[src/rtl/pipe_ctrl.sv]
// -----------------------------------------------------------------------------
// pipe_ctrl -- stall/flush controller for a six-stage in-order pipeline.
//
// Purpose
//   Merges the per-stage stall requests into a per-stage hold vector.
//   Sequences EX redirects so that a redirect raised while EX is held waits
//   until EX can move. Runs a watchdog that flags a pipeline stalled for too
//   long.
//
// Parameters
//   TIMEOUT  consecutive stalled cycles before timeout_err sets (0 = off).
//            Must be at most 2**CNT_W-1.
//   CNT_W    watchdog counter width.
//
// Ports
//   clk            single clock, all state updates on posedge
//   rst_n          asynchronous active-low reset
//   stallreq_id    ID load-use hazard (holds PC/IF/ID)
//   stallreq_ex    EX multi-cycle unit busy (holds PC..EX)
//   stallreq_mem   data-memory wait (holds PC..MEM)
//   flush_req      EX redirect request, one-cycle pulse
//   flush_pc[63:0] redirect target, valid with flush_req
//   stall[5:0]     per-stage hold: 0 PC, 1 IF, 2 ID, 3 EX, 4 MEM, 5 WB
//   flush          squash IF/ID/EX and load PC from new_pc
//   new_pc[63:0]   registered redirect target
//   timeout_err    sticky watchdog error
//   state_dbg[1:0] current controller state (RUN=0, PEND=1, FLUSH=2)
//
// Handshake
//   flush_req is sampled only in RUN; there is no back-pressure on it.
//   A request seen in PEND or FLUSH is dropped, because the redirect
//   already in flight is older and therefore wins.
//
// Optional feature (macro PIPE_CTRL_PERF_EN)
//   perf_stall_cnt[63:0]  +1 on every cycle with stall[0]=1, wraps
//   perf_flush_cnt[31:0]  +1 on every entry into FLUSH, wraps
// -----------------------------------------------------------------------------
module pipe_ctrl #(
  parameter int unsigned TIMEOUT = 1024,
  parameter int unsigned CNT_W   = 16
) (
  input  logic        clk,
  input  logic        rst_n,
  input  logic        stallreq_id,
  input  logic        stallreq_ex,
  input  logic        stallreq_mem,
  input  logic        flush_req,
  input  logic [63:0] flush_pc,
  output logic [5:0]  stall,
  output logic        flush,
  output logic [63:0] new_pc,
  output logic        timeout_err,
`ifdef PIPE_CTRL_PERF_EN
  output logic [63:0] perf_stall_cnt,
  output logic [31:0] perf_flush_cnt,
`endif
  output logic [1:0]  state_dbg
);

  typedef enum logic [1:0] {
    RUN   = 2'd0,
    PEND  = 2'd1,
    FLUSH = 2'd2
  } state_t;

  localparam logic [5:0] STALL_MEM = 6'b011111;
  localparam logic [5:0] STALL_EX  = 6'b001111;
  localparam logic [5:0] STALL_ID  = 6'b000111;
  localparam logic [5:0] STALL_NONE = 6'b000000;

  // The watchdog compare is done one bit wider than the counter so that the
  // incremented value never wraps before it is compared with the limit.
  localparam logic [CNT_W:0]   WD_LIMIT = (CNT_W+1)'(TIMEOUT);
  localparam logic [CNT_W-1:0] WD_ONE   = CNT_W'(1);
  localparam logic [CNT_W-1:0] WD_MAX   = {CNT_W{1'b1}};
  localparam bit               WD_EN    = (TIMEOUT != 0);

  state_t state;
  state_t state_nxt;

  logic           accept_req;
  logic           enter_flush;
  logic           stall_any;
  logic [CNT_W-1:0] wd_cnt;
  logic [CNT_W:0]   wd_cnt_inc;
  logic           wd_hit;

  assign state_dbg = state;

  // ---------------------------------------------------------------------------
  // State register
  // ---------------------------------------------------------------------------
  always_ff @(posedge clk or negedge rst_n) begin
    if (!rst_n) begin
      state <= RUN;
    end else begin
      state <= state_nxt;
    end
  end

  // ---------------------------------------------------------------------------
  // Next state and outputs. In FLUSH the ID/EX requests are ignored: those
  // stages are being squashed anyway, so only a memory wait may hold the
  // pipeline and keep the flush asserted.
  // ---------------------------------------------------------------------------
  always_comb begin
    state_nxt   = state;
    stall       = STALL_NONE;
    flush       = 1'b0;
    accept_req  = 1'b0;
    enter_flush = 1'b0;

    if (state == FLUSH) begin
      if (stallreq_mem) begin
        stall = STALL_MEM;
      end
    end else if (stallreq_mem) begin
      stall = STALL_MEM;
    end else if (stallreq_ex) begin
      stall = STALL_EX;
    end else if (stallreq_id) begin
      stall = STALL_ID;
    end

    unique case (state)
      RUN: begin
        if (flush_req) begin
          accept_req = 1'b1;
          // EX held: the redirecting instruction has not left EX yet, so the
          // squash must wait until EX is released.
          if (stall[3]) begin
            state_nxt = PEND;
          end else begin
            state_nxt   = FLUSH;
            enter_flush = 1'b1;
          end
        end
      end
      PEND: begin
        if (!stallreq_mem && !stallreq_ex) begin
          state_nxt   = FLUSH;
          enter_flush = 1'b1;
        end
      end
      FLUSH: begin
        flush = 1'b1;
        if (!stallreq_mem) begin
          state_nxt = RUN;
        end
      end
      default: begin
        state_nxt = RUN;
      end
    endcase
  end

  // ---------------------------------------------------------------------------
  // Redirect target: captured only when the request is accepted in RUN.
  // ---------------------------------------------------------------------------
  always_ff @(posedge clk or negedge rst_n) begin
    if (!rst_n) begin
      new_pc <= 64'd0;
    end else if (accept_req) begin
      new_pc <= flush_pc;
    end
  end

  // ---------------------------------------------------------------------------
  // Watchdog. wd_cnt holds the number of consecutive stalled cycles already
  // completed. The error sets on the edge that ends the TIMEOUT-th stalled
  // cycle, which is when the count including the current cycle reaches the
  // limit. The error does not feed back into the stall logic or the FSM.
  // ---------------------------------------------------------------------------
  assign stall_any  = (stall != STALL_NONE);
  assign wd_cnt_inc = {1'b0, wd_cnt} + {{CNT_W{1'b0}}, 1'b1};
  assign wd_hit     = WD_EN && stall_any && (wd_cnt_inc >= WD_LIMIT);

  always_ff @(posedge clk or negedge rst_n) begin
    if (!rst_n) begin
      wd_cnt <= '0;
    end else if (!stall_any) begin
      wd_cnt <= '0;
    end else if (wd_cnt != WD_MAX) begin
      wd_cnt <= wd_cnt + WD_ONE;
    end
  end

  always_ff @(posedge clk or negedge rst_n) begin
    if (!rst_n) begin
      timeout_err <= 1'b0;
    end else if (wd_hit) begin
      timeout_err <= 1'b1;
    end
  end

`ifdef PIPE_CTRL_PERF_EN
  // ---------------------------------------------------------------------------
  // Performance counters, free-running and wrapping.
  // ---------------------------------------------------------------------------
  always_ff @(posedge clk or negedge rst_n) begin
    if (!rst_n) begin
      perf_stall_cnt <= 64'd0;
      perf_flush_cnt <= 32'd0;
    end else begin
      perf_stall_cnt <= perf_stall_cnt + {63'd0, stall[0]};
      perf_flush_cnt <= perf_flush_cnt + {31'd0, enter_flush};
    end
  end
`endif

endmodule

[config.mk]
export PLATFORM = ihp-sg13g2
export DESIGN_NAME = pipe_ctrl
export DESIGN_NICKNAME = d
export VERILOG_FILES = /design/src/rtl/pipe_ctrl.sv
export SDC_FILE = /design/constraint.sdc
export NUM_CORES = 1
export LEC_CHECK = 0
export BUFFER_PORTS_ARGS = -buffer_cell sg13g2_buf_2
export CAP_MARGIN = 40
export CELL_PAD_IN_SITES_DETAIL_PLACEMENT = 0
export CELL_PAD_IN_SITES_GLOBAL_PLACEMENT = 1
export CORE_MARGIN = 25
export CORE_UTILIZATION = 40
export CTS_CLUSTER_SIZE = 4
export DETAILED_ROUTE_END_ITERATION = 7
export GPL_TIMING_DRIVEN = 0
export PLACE_DENSITY = 0.81
export SETUP_SLACK_MARGIN = 0.3
export SLEW_MARGIN = 20
export SYNTH_ARGS = -nofsm -noshare
export SYNTH_HDL_FRONTEND = slang
export SYNTH_SLANG_ARGS = --single-unit
[constraint.sdc]
create_clock -name clk -period 1.1 [get_ports clk]
set_input_delay 0.22 -clock clk [delete_from_list [all_inputs] [get_ports clk]]
set_output_delay 0.22 -clock clk [all_outputs]
set_load 0.01 [all_outputs]
==> results.toml, run 1 <==
[outcome]
status = "finished, violations left"
violations = "fanout limit, setup timing"

[floorplanning]
rows = 32
ios = 144
start_util_pct = 41.71
tap_cells = 0
die-area_sq_um = 30700
core_sq_um = 15040
die_h_um = 175.2
die_x_um = 175.2

[sta]
min_period_over_period_pct = 133.8
drv_fanout = 1
clock_skew_ns = 0.003359
worst_pin_slew_ns = 0.2404
slew_viol_final = 0
min_period_ns = 1.472
setup_slack_ns = -0.3718
hold_viol = 0
relSlewSlack_pct = 90.41
fmax_ghz = 0.6794
rsz0062_at_grt = "true"
finalSetupViolations = 10
tns_ns = -1.617

[synthesis]
syn_area_sq_um = 6272
ys_types = 33
yosysWarnings = 1
netlist_top_cells_count = "dfrbpq_1, mux2_1, a21oi_1, nor2_1, inv_1"
syn_area_per_cell_sq_um = 24.50
syn-instance-count = 256
ys.flop_type = "dfrbpq_1"
synth.most_common_cell = "dfrbpq_1"
synth-seq-cells = 83
yosysTopAreaCellShare_pct = 64.82
yosysSeqAreaShare_pct = 64.82
syn_nets = 326
synth_area_leaders = "dfrbpq_1, mux2_1, a21oi_1, a221oi_1, buf_2"
synth_area_leader_cell = "dfrbpq_1"

[power_and_ir_drop]
irDropWorstVdd_mv = 11.24
cellPowerDensity_nw_per_um2 = 972.6
power_leakage_nw = 424.9

[global_routing]
grt_usage_pct = 6.680
use_metal2_pct = 16.66
top_usage_layer = "Metal2"
grt_pass1_vias = 2902
grt_start_max_net_pins = 17
grtUsagemetal4_pct = 0.1013
grt-ovfl-total = 0
grt_pass1_wl_mm = 22.18
grt_util_metal3_pct = 10.62
antenna_found_initial = 0

[routing]
drt-vias-per-instance = 5.551
dr.pass1.iters = 4
wl_metal2_mm = 8.932
ant_nets = 0
dr_wl_metal4_um = 220
drt_iter0_drc = 159
vias = 2903
wl_metal3_mm = 7.092
wl_per_cell_um = 31.06
wl_mm = 16.25
route.detailed.drc = 0

[placed_design]
dp_hpwl_mm = 12.18
pre_cts_ws_ns = -0.6178
dp_cells = 422
portBuffers = 142
gp_congestion = 0.5819

[critical_path]
crit_fanout = 4
worstPathCellList = "nor2b_2, or2_1, buf_8, and2_1, buf_8, buf_16, inv_8, buf_16, buf_8, buf_8"
cpMostUsedCell = "buf_8"
required_ns = 0.88
cp.arrival_ns = 1.25
cp-start-kind = "flip-flop"
max_stage_delay_ns = 0.19
r2r_slack_ns = -0.20
crit_type = "reg -> out"
worst_path_max_delay_cell = "dfrbpq_2"
end_kind = "output pin"

[clock_tree]
h-tree-depth = 4
clock_path_buffers = 2
root_buffer = "buf_4"
ctsHoldBuffers = 0
clk_pin_slew_ns = 0.04
cts.sinks = 83
clock_latency_ns = 0.33
cts_made_buffers = 17
cts_tree = "done"

[finish]
final_cells = 523
register_area_sq_um = 4128
multi_input_area_sq_um = 2016
fill_cells = 675
antenna-diode-count = 0
fin_util_pct = 65.96
nets = 580
area_delta_synth_final_pct = 58.14
drive_gt1_share_pct = 47.61

[min_path]
hold_path_class = "in -> reg"

[job]
max_cap_viol_count = 0
==> path summary, 6_finish.rpt <==
path,end,cells after the start,start
hold / removal,new_pc[44],2,flush_pc[44]
setup reg to reg,wd_cnt[9],12,state_dbg[1]
min in group asynchronous,new_pc[30],3,rst_n
hold reg to reg,wd_cnt[5],2,wd_cnt[5]
setup / recovery,stall[1],10,state_dbg[1]
max in group asynchronous,new_pc[28],5,rst_n
==> worst max-delay path, delay by kind of cell (launching register included) <==
kind                   cells  cell delay (ns)
buffers and inverters      7             0.45
flip-flops                 1             0.19
AND/OR/NAND/NOR            3             0.28
==> layout make-up <==
cell class	count	area share (%)
clock buffer	19	4.097
clock inverter	13	0.7134
inverter	11	0.7500
tie	1	0.07317
multi-input combinational	145	20.32
sequential	83	41.61
timing repair buffer	235	28.04
buffer	16	4.390
==> metal layers <==
metal	part of all wire, %	vias up
Metal1	-	1487
Metal2	55	1382
Metal3	44	34
Metal4	1.4	0
Metal5	0	-
==> placed cells by master, fill, tap and decap left out, types with 2 or more instances in the layout <==
cell	instances
buf_2	128
buf_1	70
mux2_1	64
buf_8	56
dfrbpq_1	49
dfrbpq_2	34
inv_1	22
buf_16	13
a21oi_1	11
nor2_1	9
o21ai_1	8
nand3_1	6
nand4_1	5
nor3_2	5
a221oi_1	5
and2_1	3
buf_4	3
nand2_1	3
nor2b_1	3
nor4_1	3
nand2b_1	3
or2_1	2
nand2_2	2
nor3_1	2
nor4_2	2
==> per-stage QoR <==
| stage | hold slack [ns] | total power [mW] | cell area (sq um) |
|---|---|---|---|
| 2_1_floorplan | 0.2627 | 6.078 | 6546 |
| 3_3_place_gp | 0.2727 | 6.903 | 7835 |
| 3_5_place_dp | 0.2737 | 6.973 | 8009 |
| 4_1_cts | 0.05994 | 9.036 | 8874 |
| 5_1_grt | 0.03156 | 10.03 | 9919 |
| 6_report | 0.07478 | 9.648 | 9919 |
==> where the power goes <==
group          total (mW)  switching, mW  internal (mW)
logic                2.32          0.809           1.51
clock network        1.97          0.817           1.15
registers            5.36          0.284           5.08
total                9.65           1.91           7.74
==> kinds of logic after synthesis <==
logic type / after synthesis / share of synthesized area, %
DFF: 83 / 64.82
muxes: 64 / 18.51
and+or+nand+nor: 54 / 8.302
buffers and inverters: 27 / 3.760
AOI/OAI and AO/OA: 26 / 4.252
xor gates and xnor gates: 1 / 0.2314
other: 1 / 0.1157
==> what timing repair did <==
action,in CTS,in global routing
pin swaps,7,4
setup buffers,16,53
gates resized for setup,47,72
endpoints found under the setup margin,168,161
gates cloned,0,0
==> state kept, by name, indices dropped and copies added, names as in the netlist <==
signal       cells
timeout_err      1
new_pc          64
wd_cnt          16
state_dbg        2
Power figures use the tool's default switching activity.
==> run 2, diff against run 1 <==
--- a/config.mk
+++ b/config.mk
@@ -5,6 +5,7 @@
 export SDC_FILE = /design/constraint.sdc
 export NUM_CORES = 1
 export LEC_CHECK = 0
+export ABC_AREA = 1
 export BUFFER_PORTS_ARGS = -buffer_cell sg13g2_buf_2
 export CAP_MARGIN = 40
 export CELL_PAD_IN_SITES_DETAIL_PLACEMENT = 0
@@ -14,7 +15,7 @@
 export CTS_CLUSTER_SIZE = 4
 export DETAILED_ROUTE_END_ITERATION = 7
 export GPL_TIMING_DRIVEN = 0
-export PLACE_DENSITY = 0.81
+export PLACE_DENSITY = 0.82
 export SETUP_SLACK_MARGIN = 0.3
 export SLEW_MARGIN = 20
 export SYNTH_ARGS = -nofsm -noshare
==> run 2 against run 1 <==
Net effect:
- utilization is 1.9 points higher
- die area is 1.5% lower
- global-route usage is 0.37 points lower
- combinational power is 120% higher
- setup slack better by 0.017 ns
- worst hold slack better by 0.0035 ns
- clock-buffer cell count is 2 lower
- the run still ends with fanout limit, setup timing unresolved
==> results.toml, run 2 <==
[outcome]
status = "finished, violations left"
violations = "fanout limit, setup timing"

[sta]
relSlewSlack_pct = 90.00
setup_slack_ns = -0.3553
clock_skew_ns = 0.003113
drv_fanout = 1
hold_viol = 0
min_period_over_period_pct = 132.3
finalSetupViolations = 21
rsz0062_at_grt = "true"
tns_ns = -6.553
fmax_ghz = 0.6872
worst_pin_slew_ns = 0.2508
min_period_ns = 1.455
slew_viol_final = 0

[floorplanning]
start_util_pct = 41.15
rows = 32
die_x_um = 173.9
ios = 144
tap_cells = 0
die_h_um = 173.9
die-area_sq_um = 30240
core_sq_um = 14920

[global_routing]
grt_pass1_wl_mm = 20.97
grt_start_max_net_pins = 17
grt_usage_pct = 6.306
grt-ovfl-total = 0
grt_pass1_vias = 2846
antenna_found_initial = 0

[synthesis]
syn_area_per_cell_sq_um = 23.35
syn_area_sq_um = 6140
synth.most_common_cell = "dfrbpq_1"
netlist_top_cells_count = "dfrbpq_1, mux2_1, nand2_1, inv_1, nand3_1"
syn-instance-count = 263
synth_area_leader_cell = "dfrbpq_1"
ys_types = 16
syn_nets = 333
yosysSeqAreaShare_pct = 66.22
synth-seq-cells = 83
ys.flop_type = "dfrbpq_1"
synth_area_leaders = "dfrbpq_1, mux2_1, nand2_1, nand3_1, inv_1"
yosysTopAreaCellShare_pct = 66.22
yosysWarnings = 1

[routing]
wl_metal2_mm = 8.364
wl_metal3_mm = 6.961
drt_iter0_drc = 115
ant_nets = 0
dr.pass1.iters = 4
wl_mm = 15.57
wl_per_cell_um = 28.56
vias = 2799
drt-vias-per-instance = 5.136
route.detailed.drc = 0
dr_wl_metal4_um = 240

[clock_tree]
cts_made_buffers = 17
cts.sinks = 83
h-tree-depth = 4
clk_pin_slew_ns = 0.04
clock_latency_ns = 0.33
clock_path_buffers = 2
root_buffer = "buf_4"
cts_tree = "done"

[critical_path]
cp.arrival_ns = 1.67
end_kind = "flip-flop"
required_ns = 1.31
cp-start-kind = "flip-flop"
crit_fanout = 8
crit_type = "reg -> reg"

[finish]
fin_util_pct = 67.91
largest_reg_flops = 64
drive_gt1_share_pct = 46.42
final_cell_mix = "buf_2, buf_1, mux2_1"
layout_commonest_cell = "buf_2"
final_cells = 545
top_register = "new_pc"
nets = 604
antenna-diode-count = 0
area_delta_synth_final_pct = 65.04

[min_path]
hold_path_class = "in -> reg"

[power_and_ir_drop]
irDropWorstVdd_mv = 12.35
cellPowerDensity_nw_per_um2 = 1326
power_leakage_nw = 406.7
power_mw = 13.44

[job]
max_cap_viol_count = 0

[placed_design]
dp_hpwl_mm = 11.24
dp_cells = 430
portBuffers = 142
pre_cts_ws_ns = -0.7198
gp_congestion = 0.5669
==> run 2: layout make-up <==
type / count / area, sq um
Fill cell: 665 / 4788
Sequential cell: 83 / 4124
Timing Repair Buffer: 252 / 3061
Multi-Input combinational cell: 144 / 1932
Buffer: 13 / 417.3
Clock buffer: 17 / 391.9
Inverter: 22 / 128.8
Clock inverter: 13 / 70.76
Tie cell: 1 / 7.258
==> run 2: cell families (layout without fill, tap and decap cells) <==
logic type	after synthesis	count (layout)	synth area share, %
DFF	83	83	66.22
other	1	1	0.1182
AOI/OAI and AO/OA	9	9	1.330
muxes	64	64	18.91
and+or+nand+nor	71	71	9.811
buffers and inverters	35	317	3.605
==> run 2: worst paths after layout <==
check / start / end / cells past startpoint / slack (ns)
min in group asynchronous: rst_n / wd_cnt[8] / 2 / 0.22
worst max register to register: wd_cnt[1] / wd_cnt[4] / 11 / -0.36
worst min-delay path: flush_pc[27] / new_pc[27] / 2 / 0.08
max in group asynchronous: rst_n / wd_cnt[12] / 4 / 0.37
worst max-delay path: wd_cnt[1] / wd_cnt[4] / 11 / -0.36
worst min register to register: new_pc[60] / new_pc[60] / 1 / 0.32
==> run 2: critical path: stages, from the launching register on <==
cell and delay, ns:
dfrbpq_2 0.19, nand2_2 0.07, nor3_2 0.09, nand4_1 0.16
nor3_2 0.15, nand4_1 0.11, buf_2 0.12, nor3_2 0.08
nand3_1 0.14, buf_4 0.13, buf_16 0.08, nand2_2 0.03
==> run 2: through the flow <==
step / hold WS, ns / cell area (sq um)
floorplan: 0.2849 / 6356
global placement: 0.3022 / 7644
detailed placement: 0.3090 / 7826
CTS: 0.06319 / 8976
global route: 0.03391 / 10130
finish: 0.07828 / 10130
==> run 2: power breakdown <==
group | total, mW | switching, mW | internal, mW
registers | 6.47 | 0.498 | 5.97
clock network | 1.93 | 0.799 | 1.13
logic | 5.03 | 1.63 | 3.40
==> run 2: what timing repair did <==
| item | CTS | global route |
|---|---|---|
| endpoints found under the setup margin | 161 | 169 |
| hold endpoints to repair | 0 | 0 |
| pin swaps | 10 | 13 |
| hold buffers | 0 | 0 |
| resized for setup | 57 | 84 |
| setup buffers | 16 | 69 |
==> run 2: layer usage <==
metal / up-vias / global-route usage [%] / share of wire [%]
Metal3: 37 / 11.04 / 45
Metal5: - / 0 / 0
Metal1: 1505 / - / -
Metal2: 1257 / 14.51 / 54
Metal4: 0 / 0 / 1.5
